--- config.mk ---
export PLATFORM = ihp-sg13g2
export DESIGN_NAME = collatz_inv_walk
export DESIGN_NICKNAME = d
export VERILOG_FILES = /design/src/rtl/collatz_inv_walk.sv
export SDC_FILE = /design/constraint.sdc
export NUM_CORES = 1
export LEC_CHECK = 0
export BUFFER_PORTS_ARGS = -buffer_cell sg13g2_buf_2
export CORE_MARGIN = 25
export CORE_UTILIZATION = 56
export CTS_BUF_LIST = sg13g2_buf_16
export CTS_CLUSTER_SIZE = 4
export DETAILED_ROUTE_END_ITERATION = 6
export HOLD_SLACK_MARGIN = 0.06
export PLACE_DENSITY = 0.79
export SLEW_MARGIN = 30
export SYNTH_ARGS = -nofsm -noshare
export SYNTH_HDL_FRONTEND = slang
export SYNTH_SLANG_ARGS = --single-unit
--- constraint.sdc ---
create_clock -name clk -period 4.2 [get_ports clk]
set_input_delay 0.63 -clock clk [delete_from_list [all_inputs] [get_ports clk]]
set_output_delay 0.63 -clock clk [all_outputs]
set_load 0.01 [all_outputs]
--- src/rtl/collatz_inv_walk.sv ---
// Inverse-Collatz walker: builds a start value whose forward orbit hits the seed in len steps.
// Define COLLATZ_INV_CHECK_EN to add a forward-recurrence self-check before the result.
module collatz_inv_walk #(
    parameter int unsigned W  = 20,
    parameter int unsigned PW = 16,
    parameter int unsigned LW = 5
) (
    input  logic          clk,
    input  logic          rst,
    input  logic          st,
    input  logic [W-1:0]  seed,
    input  logic [PW-1:0] path,
    input  logic [LW-1:0] len,
    output logic          busy,
    output logic          done,
    output logic [W-1:0]  n_out,
    output logic [LW-1:0] orbit,
    output logic [LW-1:0] odd_cnt,
    output logic [PW-1:0] taken,
    output logic          ovf,
    output logic          err,
    output logic          chk_ok
);

    localparam int unsigned Iw = (PW > 1) ? $clog2(PW) : 1;
    localparam logic [W-1:0] Three = W'(3);
    localparam logic [W-1:0] One   = W'(1);

    typedef enum logic [1:0] {StIdle, StStep, StCheck, StDone} state_e;

    state_e        state;
    logic [W-1:0]  k;
    logic [PW-1:0] path_q;
    logic [LW-1:0] len_q;

    logic [W-1:0]  km1, q, mod3, k_nxt;
    logic [Iw-1:0] idx;
    logic          odd_ok, step_ovf, last_step;

    // Inverse odd branch is only taken when it lands on an odd q > 1 (avoids the 1-4-2-1 loop).
    assign km1       = k - One;
    assign q         = km1 / Three;
    assign mod3      = km1 % Three;
    assign idx       = orbit[Iw-1:0];
    assign odd_ok    = path_q[idx] && (mod3 == '0) && q[0] && (q > One);
    assign k_nxt     = odd_ok ? q : (k << 1);
    assign step_ovf  = !odd_ok && k[W-1];
    assign last_step = (orbit + LW'(1)) == len_q;

`ifdef COLLATZ_INV_CHECK_EN
    logic [W-1:0]  seed_q, c_q, c_fwd;
    logic [LW-1:0] chk_cnt;

    assign c_fwd = c_q[0] ? ((c_q << 1) + c_q + One) : (c_q >> 1);
`else
    assign chk_ok = 1'b0;
`endif

    always_ff @(posedge clk) begin
        if (rst) begin
            state   <= StIdle;
            busy    <= 1'b0;
            done    <= 1'b0;
            ovf     <= 1'b0;
            err     <= 1'b0;
            n_out   <= '0;
            orbit   <= '0;
            odd_cnt <= '0;
            taken   <= '0;
            k       <= '0;
            path_q  <= '0;
            len_q   <= '0;
`ifdef COLLATZ_INV_CHECK_EN
            chk_ok  <= 1'b0;
            seed_q  <= '0;
            c_q     <= '0;
            chk_cnt <= '0;
`endif
        end else begin
            done <= 1'b0;
            case (state)
                StIdle: begin
                    if (st) begin
                        k       <= seed;
                        path_q  <= path;
                        len_q   <= len;
                        orbit   <= '0;
                        odd_cnt <= '0;
                        taken   <= '0;
                        ovf     <= 1'b0;
                        err     <= 1'b0;
`ifdef COLLATZ_INV_CHECK_EN
                        chk_ok  <= 1'b0;
                        seed_q  <= seed;
`endif
                        if (seed == '0 || 32'(len) > PW) begin
                            err   <= 1'b1;
                            state <= StDone;
                            done  <= 1'b1;
                            n_out <= seed;
                        end else if (len == '0) begin
                            state <= StDone;
                            done  <= 1'b1;
                            n_out <= seed;
                        end else begin
                            state <= StStep;
                            busy  <= 1'b1;
                        end
                    end
                end
                StStep: begin
                    if (step_ovf) begin
                        ovf   <= 1'b1;
                        state <= StDone;
                        done  <= 1'b1;
                        busy  <= 1'b0;
                        n_out <= k;
                    end else begin
                        k     <= k_nxt;
                        orbit <= orbit + LW'(1);
                        if (odd_ok) begin
                            odd_cnt    <= odd_cnt + LW'(1);
                            taken[idx] <= 1'b1;
                        end
                        if (last_step) begin
`ifdef COLLATZ_INV_CHECK_EN
                            state   <= StCheck;
                            c_q     <= k_nxt;
                            chk_cnt <= '0;
`else
                            state <= StDone;
                            done  <= 1'b1;
                            busy  <= 1'b0;
                            n_out <= k_nxt;
`endif
                        end
                    end
                end
`ifdef COLLATZ_INV_CHECK_EN
                StCheck: begin
                    c_q     <= c_fwd;
                    chk_cnt <= chk_cnt + LW'(1);
                    if ((chk_cnt + LW'(1)) == orbit) begin
                        state  <= StDone;
                        done   <= 1'b1;
                        busy   <= 1'b0;
                        n_out  <= k;
                        chk_ok <= (c_fwd == seed_q);
                    end
                end
`endif
                default: state <= StIdle;
            endcase
        end
    end

endmodule

==> metrics list, run 1 <==
- At the end of routability-driven placement, the weighted congestion stood at 0.531.
- Kind of start point of the critical path: flip-flop
- Vias per cell: 6.84
- Setup repair after global routing could not meet its margin everywhere.
- Hold timing on the final database bottoms out at a slack of 0.292 ns.
* Final Hold Violating Endpoints: 0
- CTS tree: done
- Netlist cell types: 38
* # clock sinks: 93
* Largest cells by area after synthesis: sg13g2_dfrbpq_1, sg13g2_a221oi_1, sg13g2_a21oi_1
- Internal: 3.15 mW
- The area growth from synthesis to layout is 25.3%.
* Class of the most critical setup path: reg -> reg
- Most common flop cell mapped by yosys: sg13g2_dfrbpq_1
- In this run the number of H-tree levels came out at 4.
- IR analysis of the VDD net gives a maximum drop of 4380 uV.
- Setup violations remaining at the end of the flow were counted as 55.
* Final worst path period need: 4.33 ns
* Die width: 216 um
- Cell taking the most area after synthesis: sg13g2_dfrbpq_1
- Worst max-slew margin expressed relative to the limit: 0.844
* Largest driver fanout on the critical path: 8
- Pin count of the biggest net entering global routing: 17
- In the final design database the tool counted 1581 nets.
* Sum of internal, switching and leakage power: 5.13 mW
* Total leakage power: 600 nW
* Final Max Tran Viols: 0
* Sw frac: 0.386
* Effective utilization at floorplan: 0.573
- Metal2 wire length: 19900 um
- The finished cells cover 19300 um2.
- sg13g2_a21oi_1 is the most common cell in the netlist.
* Total Die Area: 46500 um2
- Of the post-synthesis cell area, the dominant cell type holds 0.296.
- STA classifies the critical path endpoint as a flip-flop.
* Num CTS Buffers: 17
- Final Cycle Share: 1.03
- Clock-pin slew was measured on the worst setup and hold paths at 0.03 ns.
- Master cell of the clock root buffer: sg13g2_buf_16
* Final clock skew: 0.00999 ns
- Mean post-synth cell area: 12.9 um2
- In this run the tool buffered the top-level ports with 93 buffer cells.
* Total of warnings raised by yosys: 1
* Final WL: 41400 um
* Detailed-routed wire length on Metal4: 4730 um
- The floorplan step defined a core boundary enclosing 26800 um2.
- Metal3 Routed Length: 16700 um
* Total half-perimeter wirelength after legalization and detailed placement: 30300 um
- In this run the cell area measured after placement is 17200 um2.
* Number of filler instances in the final layout: 1248
- Power spread over the standard cell area amounts to 266 nW/um2.
- Hold/Removal Path Class: reg -> reg
- First-pass iteration count of the detailed router: 5
- Average wire per cell in the routed design: 26.9 um
- The longest clock path from root to sink contains 2 buffers.
* Least setup slack across all paths after layout: -0.125 ns
- In the routed design, unresolved DRC markers number 0.
* Part of the total power dissipated in sequential elements: 0.270
- Clk Latency, worst-skew pair: 0.22 ns
- The die is 216 um tall.
- Logic gate share of total power: 0.562
* Synth cell count leaders: sg13g2_a21oi_1, sg13g2_nand2_1, sg13g2_nor2_1
- Tap Cells: 0
- Synthesis inferred 93 register bits.
- For the pin with the worst max-slew slack, the measured transition is 0.391 ns.
- Clock power frac: 0.168
* Placement-stage worst setup slack: -0.183 ns
- I/O pin cnt: 95
* Max-capacitance violation count: 0
* Power spent charging and discharging nets: 1.98 mW
* Crit path DAT: 4.41 ns
* Max Freq: 0.231 GHz
- The final reports fail on max-fanout violations, negative setup slack.
- The synthesized netlist occupies a cell area of 15400 um2.
- Initial antenna violation count: 0
- Global routing finished with a remaining overflow of 0.
- 0 antenna diodes ended up in the layout.
- Max-fanout violation count: 1
- The flow ran to the end, but the final reports show violations.
* Drt initial violations: 850
* Worst reg2reg setup slack: -0.13 ns
* Data required time of the worst path: 4.28 ns
* Proportion of layout cells with a drive suffix above 1: 0.159
* Sequential element share of the synthesized area: 0.296
- Row generation in the floorplan step produced 43 rows.
- First-pass GRT wire length: 58200 um
- Via count of the first global-routing pass: 9201
- Syn Inst Count: 1188
* Overall Global Routing Usage: 0.106
- Remaining antenna violation count: 0
- Detailed routing inserted a total of 10514 vias.
[sequential cells by signal, summed over array words and instances, names as in the netlist, 2 cells and up]
name     cells
k           20
len_q        5
n_out       20
odd_cnt      5
orbit        5
path_q      16
state        2
taken       16
[power by group through the flow]
stage / Sequential [mW] / Combinational, mW / Clock (mW)
2_1_floorplan: 1.38 / 1.80 / 0
3_3_place_gp: 1.39 / 2.31 / 0
3_5_place_dp: 1.39 / 2.34 / 0
4_1_cts: 1.38 / 2.38 / 0.864
5_1_grt: 1.39 / 3.11 / 0.893
6_report: 1.38 / 2.88 / 0.861
[cells in the final DEF (no fill, tap or decap), types with 8 or more instances in the layout]
master and instances:
sg13g2_nand4_1 17, sg13g2_buf_2 128, sg13g2_nand3_1 75, sg13g2_dfrbpq_1 89, sg13g2_buf_8 24, sg13g2_xnor2_1 32
sg13g2_or2_1 14, sg13g2_a21oi_1 97, sg13g2_inv_1 62, sg13g2_a21o_1 34, sg13g2_nor3_1 42, sg13g2_buf_16 18
sg13g2_or3_1 9, sg13g2_buf_1 208, sg13g2_a22oi_1 18, sg13g2_mux2_1 27, sg13g2_a21oi_2 23, sg13g2_nor4_2 9
sg13g2_o21ai_1 89, sg13g2_nand3b_1 8, sg13g2_nor4_1 17, sg13g2_nor2_1 100, sg13g2_tiehi 93, sg13g2_nand2_1 115
sg13g2_nor3_2 11, sg13g2_nor2_2 9, sg13g2_a221oi_1 74, sg13g2_nor2b_1 9, sg13g2_and2_1 26, sg13g2_nand2b_1 15
[layout make-up]
cell class                      count  area [um2]  area share
Clock buffer                       17         771      0.0400
Clock inverter                      3        16.3    0.000848
Inverter                           60         328      0.0171
Multi-Input combinational cell    903        9510       0.494
Sequential cell                    93        4560       0.237
Tie cell                           94         682      0.0354
Timing Repair Buffer              368        3380       0.176
[per-layer routing]
layer   track usage  part of all wire  vias to the layer above
Metal5            0            0.0020                        -
Metal4      0.00279              0.11                       18
Metal3        0.157              0.40                      772
Metal2        0.279              0.48                     4801
Metal1            -                 -                     4923
[per-stage QoR]
stage               setup TNS, ns  utilization  instances
floorplan                       0            -       1280
global route               -19.71        0.718       1538
detailed placement          -6.03        0.640       1437
global placement            -1.28        0.640       1437
finish                      -2.15        0.718       1538
CTS                             0        0.672       1463
[final timing paths]
path	end	start	cells after the start
setup / recovery	k[5]$_SDFFE_PP0P_	k[11]$_SDFFE_PP0P_	26
hold / removal	taken[4]$_SDFFE_PP0P_	taken[4]$_SDFFE_PP0P_	2
setup reg to reg	k[5]$_SDFFE_PP0P_	k[11]$_SDFFE_PP0P_	26
hold reg to reg	taken[4]$_SDFFE_PP0P_	taken[4]$_SDFFE_PP0P_	2
[cell families after synthesis]
group                     count (synthesis)  synth area share
other                                     2          0.000944
DFF                                      93             0.296
and+or+nand+nor                         500             0.289
xor gates and xnor gates                 33            0.0312
buffers and inverters                   190             0.100
muxes                                    34            0.0467
AOI/OAI and AO/OA                       336             0.236
[timing repair]
item	4_1_cts	5_1_grt
pin swaps	4	84
hold buffers	0	0
cloned	0	0
setup buffers	6	78
endpoints found under the setup margin	65	69
gates resized for setup	4	119
[worst max-delay path: stages (launching register included)]
cell,delay (ns)
sg13g2_dfrbpq_1,0.22
sg13g2_nor4_2,0.18
sg13g2_and2_2,0.18
sg13g2_nand3_1,0.12
sg13g2_buf_2,0.12
sg13g2_nor3_2,0.09
sg13g2_or4_1,0.22
sg13g2_nand4_1,0.22
sg13g2_and4_1,0.19
sg13g2_a221oi_1,0.21
sg13g2_mux2_2,0.20
sg13g2_buf_1,0.14
sg13g2_or3_1,0.12
sg13g2_a221oi_1,0.07
sg13g2_or4_1,0.24
sg13g2_a22oi_1,0.09
sg13g2_buf_2,0.12
sg13g2_mux2_1,0.19
sg13g2_a22oi_1,0.15
sg13g2_a21o_1,0.18
sg13g2_a21oi_2,0.15
sg13g2_buf_1,0.11
sg13g2_nor4_2,0.27
sg13g2_buf_2,0.19
sg13g2_buf_1,0.09
sg13g2_o21ai_1,0.07
sg13g2_o21ai_1,0.06
(Power assumes the default switching activity.)
==> run 2: changes to the inputs <==
--- a/config.mk
+++ b/config.mk
@@ -6,7 +6,6 @@
 export NUM_CORES = 1
 export LEC_CHECK = 0
 export BUFFER_PORTS_ARGS = -buffer_cell sg13g2_buf_2
-export CORE_MARGIN = 25
 export CORE_UTILIZATION = 56
 export CTS_BUF_LIST = sg13g2_buf_16
 export CTS_CLUSTER_SIZE = 4
==> constraint.sdc (replaced) <==
create_clock -name clk -period 4.2 [get_ports clk]
set_input_delay 0.63 -clock clk [delete_from_list [all_inputs] [get_ports clk]]
set_output_delay 0.63 -clock clk [all_outputs]
set_load 0.1 [all_outputs]
==> metrics list, run 2 (synthesis gave the netlist of run 1 again) <==
- Max-capacitance violation count: 0 (unchanged)
- The number of search-and-repair iterations in the first detailed-routing pass is 5 (unchanged).
* Clk Latency, worst-skew pair: 0.22 ns (about the same)
* Violated checks: max-fanout violations, negative setup slack (unchanged)
* RSZ-0062 raised after global routing: true (unchanged)
- Average wire per cell in the routed design: 26.2 um (was 26.9 um)
- Crit-path max cell delay: 0.23 ns (was 0.27 ns)
- Std-Cell Rows: 43 (unchanged)
* Outcome: complete, but fails checks (unchanged)
- The via density per instance is 6.79 (was 6.84).
* Total Die Area: 40300 um2 (was 46500 um2)
- The master cell of the clock root buffer was sg13g2_buf_16 (unchanged).
- Total leakage power: 611 nW (was 600 nW)
- The classification of the worst setup path is reg -> reg (unchanged).
- Floorplan core area: 26800 um2 (unchanged)
- The power share of the clock group was 0.167 (was 0.168).
- Area post-placement: 17200 um2 (about the same)
- Worst r2r path cells: 28 (was 26)
* Layout Area Growth over Synthesis: 23.1% (was 25.3%)
* Largest driver fanout on the critical path: 7 (was 8)
- Num CTS Buffers: 17 (unchanged)
* Chip Height: 201 um (was 216 um)
* Sw frac: 0.406 (was 0.386)
- Final-stage net count: 1545 (was 1581)
* Total Neg Setup Slack: -2.63 ns (was -2.15 ns)
- Max Freq: 0.230 GHz (was 0.231 GHz)
- Pin count of the biggest net entering global routing: 17 (unchanged)
* Final clock skew: 0.00586 ns (was 0.00999 ns)
* Proportion of layout cells with a drive suffix above 1: 0.152 (was 0.159)
- Leading cell types in the layout, fill and taps excluded: sg13g2_buf_1, sg13g2_buf_2, sg13g2_nand2_1 (unchanged).
- Logic gate share of total power: 0.564 (was 0.562)
- The final global-route overflow total was 0 (unchanged).
- The number of port buffers came to 93 (unchanged).
* Tap Cells: 0 (unchanged)
* Crit path max-delay cell type: sg13g2_a221oi_1 (was sg13g2_nor4_2)
* Final Max Tran Viols: 0 (unchanged)
- Number of setup violations in the final report: 57 (was 55)
* Drt initial violations: 952 (was 850)
- Transition time of the tightest slew-check pin: 0.436 ns (was 0.391 ns)
* Data required time of the worst path: 4.24 ns (was 4.28 ns)
- The routed wire length was 39300 um (was 41400 um).
- The sequential power share was 0.270 (about the same).
* Placement-stage worst setup slack: -0.0816 ns (was -0.183 ns)
- Cell area after layout: 18900 um2 (was 19300 um2)
- The startpoint of the worst-slack reg-to-reg timing path is k[0]$_SDFFE_PP0P_ (was k[11]$_SDFFE_PP0P_).
- The maximum level of the CTS H-tree was 4 (unchanged).
- The power per standard cell area is 271 nW/um2 (was 266 nW/um2).
* Crit path DAT: 4.39 ns (was 4.41 ns)
* Worst max-slew margin expressed relative to the limit: 0.826 (was 0.844)
- First-pass GRT wire length: 59500 um (was 58200 um)
- The worst hold path depth was 2 (unchanged).
- Count of unresolved DRC violations after routing: 0 (unchanged)
- The final critical-path setup slack was -0.149 ns (was -0.125 ns).
* Max-fanout violation count: 1 (unchanged)
- VDD IR-drop max: 5840 uV (was 4380 uV)
- Beginning of the critical path: k[0]$_SDFFE_PP0P_ (was k[11]$_SDFFE_PP0P_)
- Commonest non-fill, non-tap cell in the layout: sg13g2_buf_1 (unchanged)
- Total half-perimeter wirelength after legalization and detailed placement: 29900 um (was 30300 um)
* Overall Global Routing Usage: 0.124 (was 0.106)
- Hold/Removal Path Class: reg -> reg (unchanged)
* Cell repeated most along the worst path: sg13g2_a221oi_1
- The hold path startpoint was path_q[14]$_SDFFE_PP0P_ (was taken[4]$_SDFFE_PP0P_).
- Kind of start point of the critical path: flip-flop (unchanged)
* Remaining antenna violation count: 0 (unchanged)
* Final worst path period need: 4.35 ns (was 4.33 ns)
- The final cycle utilization of the critical path is 1.04 (was 1.03).
- Last weighted congestion value of the routability-driven placer: 0.542 (was 0.531)
* # placed instances: 1441 (was 1437)
- The layout filler cell count came to 1281 (was 1248).
- Via count of the first global-routing pass: 9371 (was 9201)
- The total number of vias was 10194 (was 10514).
- Worst-case clock buffer depth: 2 (unchanged)
- The effective utilization at floorplan was 0.573 (unchanged).
- I/O pin cnt: 95 (unchanged)
- Post-CTS clock slew at the launch and capture registers of the worst setup and hold paths: 0.02 ns (was 0.03 ns)
- Final cell count without fillers: 1502 (was 1538)
- Initial antenna violation count: 0 (unchanged)
- The horizontal extent of the die was 201 um (was 216 um).
* CTS tree: done (unchanged)
* Worst Setup End Kind: flip-flop (unchanged)
* Power spent charging and discharging nets: 2.08 mW (was 1.98 mW)
* # diodes: 0 (unchanged)
- Largest regs: k (20), n_out (20) (unchanged).
- Internal: 3.04 mW (was 3.15 mW)
- The total number of clock tree sinks is 93 (unchanged).
- Final Hold Violating Endpoints: 0 (unchanged)
run 2: cell count changes in the layout (fill, tap and decap cells not counted), moves of 3 or more:
cell and change:
sg13g2_dfrbpq_1 +3, sg13g2_buf_1 -28, sg13g2_dfrbpq_2 -3, sg13g2_buf_4 -4, sg13g2_buf_8 -3, sg13g2_nor2_2 -3, sg13g2_nor2_1 +3
run 2: path summary, 6_finish.rpt:
| path | end | slack [ns] |
|---|---|---|
| worst max register to register | k[7]$_SDFFE_PP0P_ | -0.15 |
| worst max-delay path | k[7]$_SDFFE_PP0P_ | -0.15 |
| worst min register to register | path_q[14]$_SDFFE_PP0P_ | 0.30 |
| worst min-delay path | path_q[14]$_SDFFE_PP0P_ | 0.30 |
run 2: layer usage:
| layer | up-vias | track usage | wire length, um | part of all wire |
|---|---|---|---|---|
| Metal5 | - | 0 | 80 | 0.0020 |
| Metal4 | 10 | 0.00854 | 3880 | 0.099 |
| Metal3 | 627 | 0.185 | 16200 | 0.41 |
| Metal2 | 4703 | 0.319 | 19200 | 0.49 |
| Metal1 | 4854 | - | - | - |
run 2: repair_timing:
action | CTS | global route
hold buffers | 0 | 0
pin swaps | 6 | 76
gates resized for setup | 5 | 99
setup buffers | 10 | 32
hold endpoints to repair | 0 | 0
setup endpoints to repair | 28 | 70
run 2: area by class of cell:
type	instances	area, um2	share of cell area
clock buffer	17	771	0.0407
clock inverter	3	16.3	0.000862
inverter	60	327	0.0172
multi-input combinational	903	9500	0.502
sequential	93	4560	0.241
tie	94	682	0.0360
timing repair buffer	332	3080	0.163
run 2: worst max-delay path, delay by kind of cell (launching register included):
kind / cells / cell delay, ns
muxes: 2 / 0.39
AOI/OAI and AO/OA: 11 / 1.68
buffers and inverters: 8 / 0.98
and+or+nand+nor: 7 / 0.92
DFF: 1 / 0.19
run 2: power groups by stage:
stage | sequential, mW | combinational (mW) | clock (mW)
floorplan | 1.54 | 1.80 | 0
global placement | 1.39 | 2.50 | 0
detailed placement | 1.39 | 2.54 | 0
CTS | 1.38 | 2.57 | 0.859
global route | 1.39 | 3.13 | 0.888
finish | 1.38 | 2.89 | 0.853
run 2: through the flow:
step | hold WS, ns | total power [mW] | util
after floorplan | 0.277 | 3.34 | -
after global placement | 0.282 | 3.89 | 0.642
after detailed placement | 0.283 | 3.93 | 0.642
after CTS | 0.296 | 4.81 | 0.675
after global routing | 0.316 | 5.41 | 0.706
final | 0.299 | 5.12 | 0.706
==> run 3: changes to the inputs <==
--- a/config.mk
+++ b/config.mk
@@ -11,7 +11,8 @@
 export CTS_CLUSTER_SIZE = 4
 export DETAILED_ROUTE_END_ITERATION = 6
 export HOLD_SLACK_MARGIN = 0.06
-export PLACE_DENSITY = 0.79
+export PLACE_DENSITY = 0.8
+export RECOVER_POWER = 25
 export SLEW_MARGIN = 30
 export SYNTH_ARGS = -nofsm -noshare
 export SYNTH_HDL_FRONTEND = slang
==> metrics list, run 3 (synthesis gave the netlist of run 1 again) <==
- Outcome: complete, but fails checks (unchanged).
- The worst hold path depth is 2 (unchanged).
* Power spent charging and discharging nets: 2.08 mW (about the same)
* Violated checks: max-fanout violations (was max-fanout violations, negative setup slack)
- The number of port buffers is 93 (unchanged).
- The post-layout instance count excluding filler cells is 1512 (was 1502).
* Clock power frac: 0.168 (was 0.167)
- Final clock skew: 0.00898 ns (was 0.00586 ns)
* H-tree depth: 4 (unchanged)
* Leading cell types in the layout, fill and taps excluded: sg13g2_buf_1, sg13g2_buf_2, sg13g2_nand2_1 (unchanged)
- Pin count of the biggest net entering global routing: 17 (unchanged)
* Hold/Removal Path Class: reg -> reg (unchanged)
* Overall Global Routing Usage: 0.121 (was 0.124)
- Worst-case clock buffer depth: 2 (unchanged)
* Largest driver fanout on the critical path: 8 (was 7)
- Logic gate share of total power: 0.561 (was 0.564)
* Cell repeated most along the worst path: sg13g2_buf_2 (was sg13g2_a221oi_1)
- The total number of clock tree sinks was 93 (unchanged).
- The peak supply drop came to 3890 uV (was 5840 uV).
- Total half-perimeter wirelength after legalization and detailed placement: 29700 um (was 29900 um)
- Proportion of layout cells with a drive suffix above 1: 0.131 (was 0.152)
- The max-fanout violation count was 1 (unchanged).
- The via count of the first global-routing pass is 9286 (was 9371).
* # diodes: 0 (unchanged)
- Chip Height: 201 um (unchanged)
- Tap Cells: 0 (unchanged)
- The master cell of the clock root buffer is sg13g2_buf_16 (unchanged).
- The required time at the worst-slack endpoint is 4.30 ns (was 4.24 ns).
- The classification of the worst setup path is reg -> reg (unchanged).
* Multi-input logic area: 9400 um2 (was 9500 um2)
* Transition time of the tightest slew-check pin: 0.442 ns (was 0.436 ns)
* Number of setup violations in the final report: 0 (was 57)
- Final Cycle Share: 0.997 (was 1.04)
- Max Freq: 0.239 GHz (was 0.230 GHz)
- Number of filler instances in the final layout: 1345 (was 1281)
* CTS tree: done (unchanged)
* # placed instances: 1434 (was 1441)
* Vias per cell: 6.68 (was 6.79)
* Sequential cell area: 4560 um2 (about the same)
- The effective utilization at floorplan is 0.573 (unchanged).
* Worst r2r path cells: 28 (unchanged)
* Count of unresolved DRC violations after routing: 0 (unchanged)
- The slowest library cell on the worst path is sg13g2_or4_1 (was sg13g2_a221oi_1).
- The reg-to-reg critical path endpoint is odd_cnt[4]$_SDFFE_PP0P_ (was k[7]$_SDFFE_PP0P_).
* Sum of internal, switching and leakage power: 5.12 mW (about the same)
* Average wire per cell in the routed design: 25.3 um (was 26.2 um)
- The horizontal extent of the die came to 201 um (unchanged).
* Vias after detailed routing: 10104 (was 10194)
- The area inside the core boundary came to 26800 um2 (unchanged).
* Final Hold Violating Endpoints: 0 (unchanged)
- The overall die area is 40300 um2 (unchanged).
* Cell family with the largest share of critical-path delay: compound AO/OA/AOI/OAI gates (unchanged)
- The leakage power is 614 nW (was 611 nW).
- The most common cell after layout, fill and taps aside is sg13g2_buf_1 (unchanged).
- The startpoint of the worst-slack reg-to-reg timing path is k[4]$_SDFFE_PP0P_ (was k[0]$_SDFFE_PP0P_).
- Worst reg2reg setup slack: 0.01 ns (was -0.15 ns)
- Final worst path period need: 4.19 ns (was 4.35 ns)
* Final Max Tran Viols: 0 (unchanged)
- Layout Area Growth over Synthesis: 21.6% (was 23.1%)
- First-pass iteration count of the detailed router: 5 (unchanged)
* Worst max-slew margin expressed relative to the limit: 0.824 (was 0.826)
- Buf+Inv Stages, Crit Path: 8 (unchanged)
- The worst-case hold path end point is taken[0]$_SDFFE_PP0P_ (was path_q[14]$_SDFFE_PP0P_).
* Sw frac: 0.406 (about the same)
* Remaining antenna violation count: 0 (unchanged)
- The final net count was 1555 (was 1545).
* Num CTS Buffers: 17 (unchanged)
- Power per Cell Area: 274 nW/um2 (was 271 nW/um2)
* Worst hold margin: 0.293 ns (was 0.299 ns)
- Total Neg Setup Slack: 0 ns (was -2.63 ns)
* Max-capacitance violation count: 0 (unchanged)
* Post-CTS clock slew at the launch and capture registers of the worst setup and hold paths: 0.03 ns (was 0.02 ns)
- Worst Setup End Kind: flip-flop (unchanged)
- The internal power of the cells is 3.04 mW (about the same).
* Startpoint of the lowest-slack hold path: taken[0]$_SDFFE_PP0P_ (was path_q[14]$_SDFFE_PP0P_)
- RSZ-0062 raised after global routing: true (unchanged)
- The number of standard-cell rows in the floorplan was 43 (unchanged).
- I/O pin cnt: 95 (unchanged)
- The routed wire length came to 38200 um (was 39300 um).
- Largest regs: k (20), n_out (20) (unchanged)
- The final global-route overflow total is 0 (unchanged).
- Drt initial violations: 867 (was 952)
- Initial antenna violation count: 0 (unchanged)
- Kind of start point of the critical path: flip-flop (unchanged)
- Part of the total power dissipated in sequential elements: 0.272 (was 0.270)
- The weighted congestion at the end of routability-driven global placement is 0.542 (about the same).
- The wire length of the first global-routing pass is 57900 um (was 59500 um).
* Crit-path max cell delay: 0.24 ns (was 0.23 ns)
- The worst path arrival time came to 4.29 ns (was 4.39 ns).
* Clk Latency, worst-skew pair: 0.22 ns (about the same)
run 3: changes by cell type in the layout (fill, tap and decap cells not counted), moves of 9 or more:
cell / previous run / this run
sg13g2_buf_1: 180 / 208
sg13g2_a21oi_2: 22 / 8
sg13g2_buf_8: 21 / 12
sg13g2_buf_2: 126 / 116
sg13g2_a21oi_1: 98 / 112
run 3: worst max-delay path by stage:
stage | endpoint | slack, ns | depth (start not counted) | startpoint
after floorplan | n_out[16]$_SDFFE_PP0P_ | 0.27 | 28 | k[0]$_SDFFE_PP0P_
after global placement | n_out[11]$_SDFFE_PP0P_ | 0.1 | 27 | k[9]$_SDFFE_PP0P_
after detailed placement | n_out[14]$_SDFFE_PP0P_ | -0.005 | 24 | k[9]$_SDFFE_PP0P_
after CTS | n_out[9]$_SDFFE_PP0P_ | 0.02 | 27 | k[1]$_SDFFE_PP0P_
after global routing | k[3]$_SDFFE_PP0P_ | -0.23 | 28 | k[4]$_SDFFE_PP0P_
final | odd_cnt[4]$_SDFFE_PP0P_ | 0.01 | 28 | k[4]$_SDFFE_PP0P_
run 3: per-stage QoR:
step	utilization	setup WS, ns	area, um2
detailed placement	0.641	-0.00542	17200
finish	0.696	0.0128	18700
global route	0.696	-0.229	18700
floorplan	-	0.270	16000
CTS	0.671	0.0237	18000
global placement	0.641	0.0972	17200
run 3: cell type report:
class / instances / area share
clock inverters: 3 / 0.000874
flip-flops and latches: 93 / 0.244
clock buffers: 17 / 0.0413
tie cells: 94 / 0.0365
inverters: 60 / 0.0176
multi-input cells: 903 / 0.503
repair buffers: 342 / 0.157
run 3: what timing repair did:
item                                   in CTS  in global routing
hold buffers                                0                  0
setup endpoints to repair                  10                 69
pin swaps                                   3                 76
gates resized for setup                     1                 65
endpoints found under the hold margin       0                  0
setup buffers                               1                 58
run 3: worst min-delay path, delay by kind of cell, from the launching register on:
kind	cells	cell delay, ns
buffers and inverters	1	0.03
AO/OA/AOI/OAI	1	0.05
flip-flops	1	0.17
run 3: routing by layer:
metal   vias to the layer above  GRT usage  wire, um
Metal5                        -          0        84
Metal4                       16    0.00577      3730
Metal3                      667      0.179     15600
Metal2                     4560      0.315     18800
Metal1                     4861          -         -
run 3: power groups by stage:
stage               Combinational, mW  Sequential [mW]  Clock [mW]
CTS                              2.56             1.39       0.866
detailed placement               2.54             1.40           0
global placement                 2.49             1.39           0
finish                           2.87             1.39       0.859
global route                     3.11             1.40       0.895
floorplan                        1.80             1.54           0
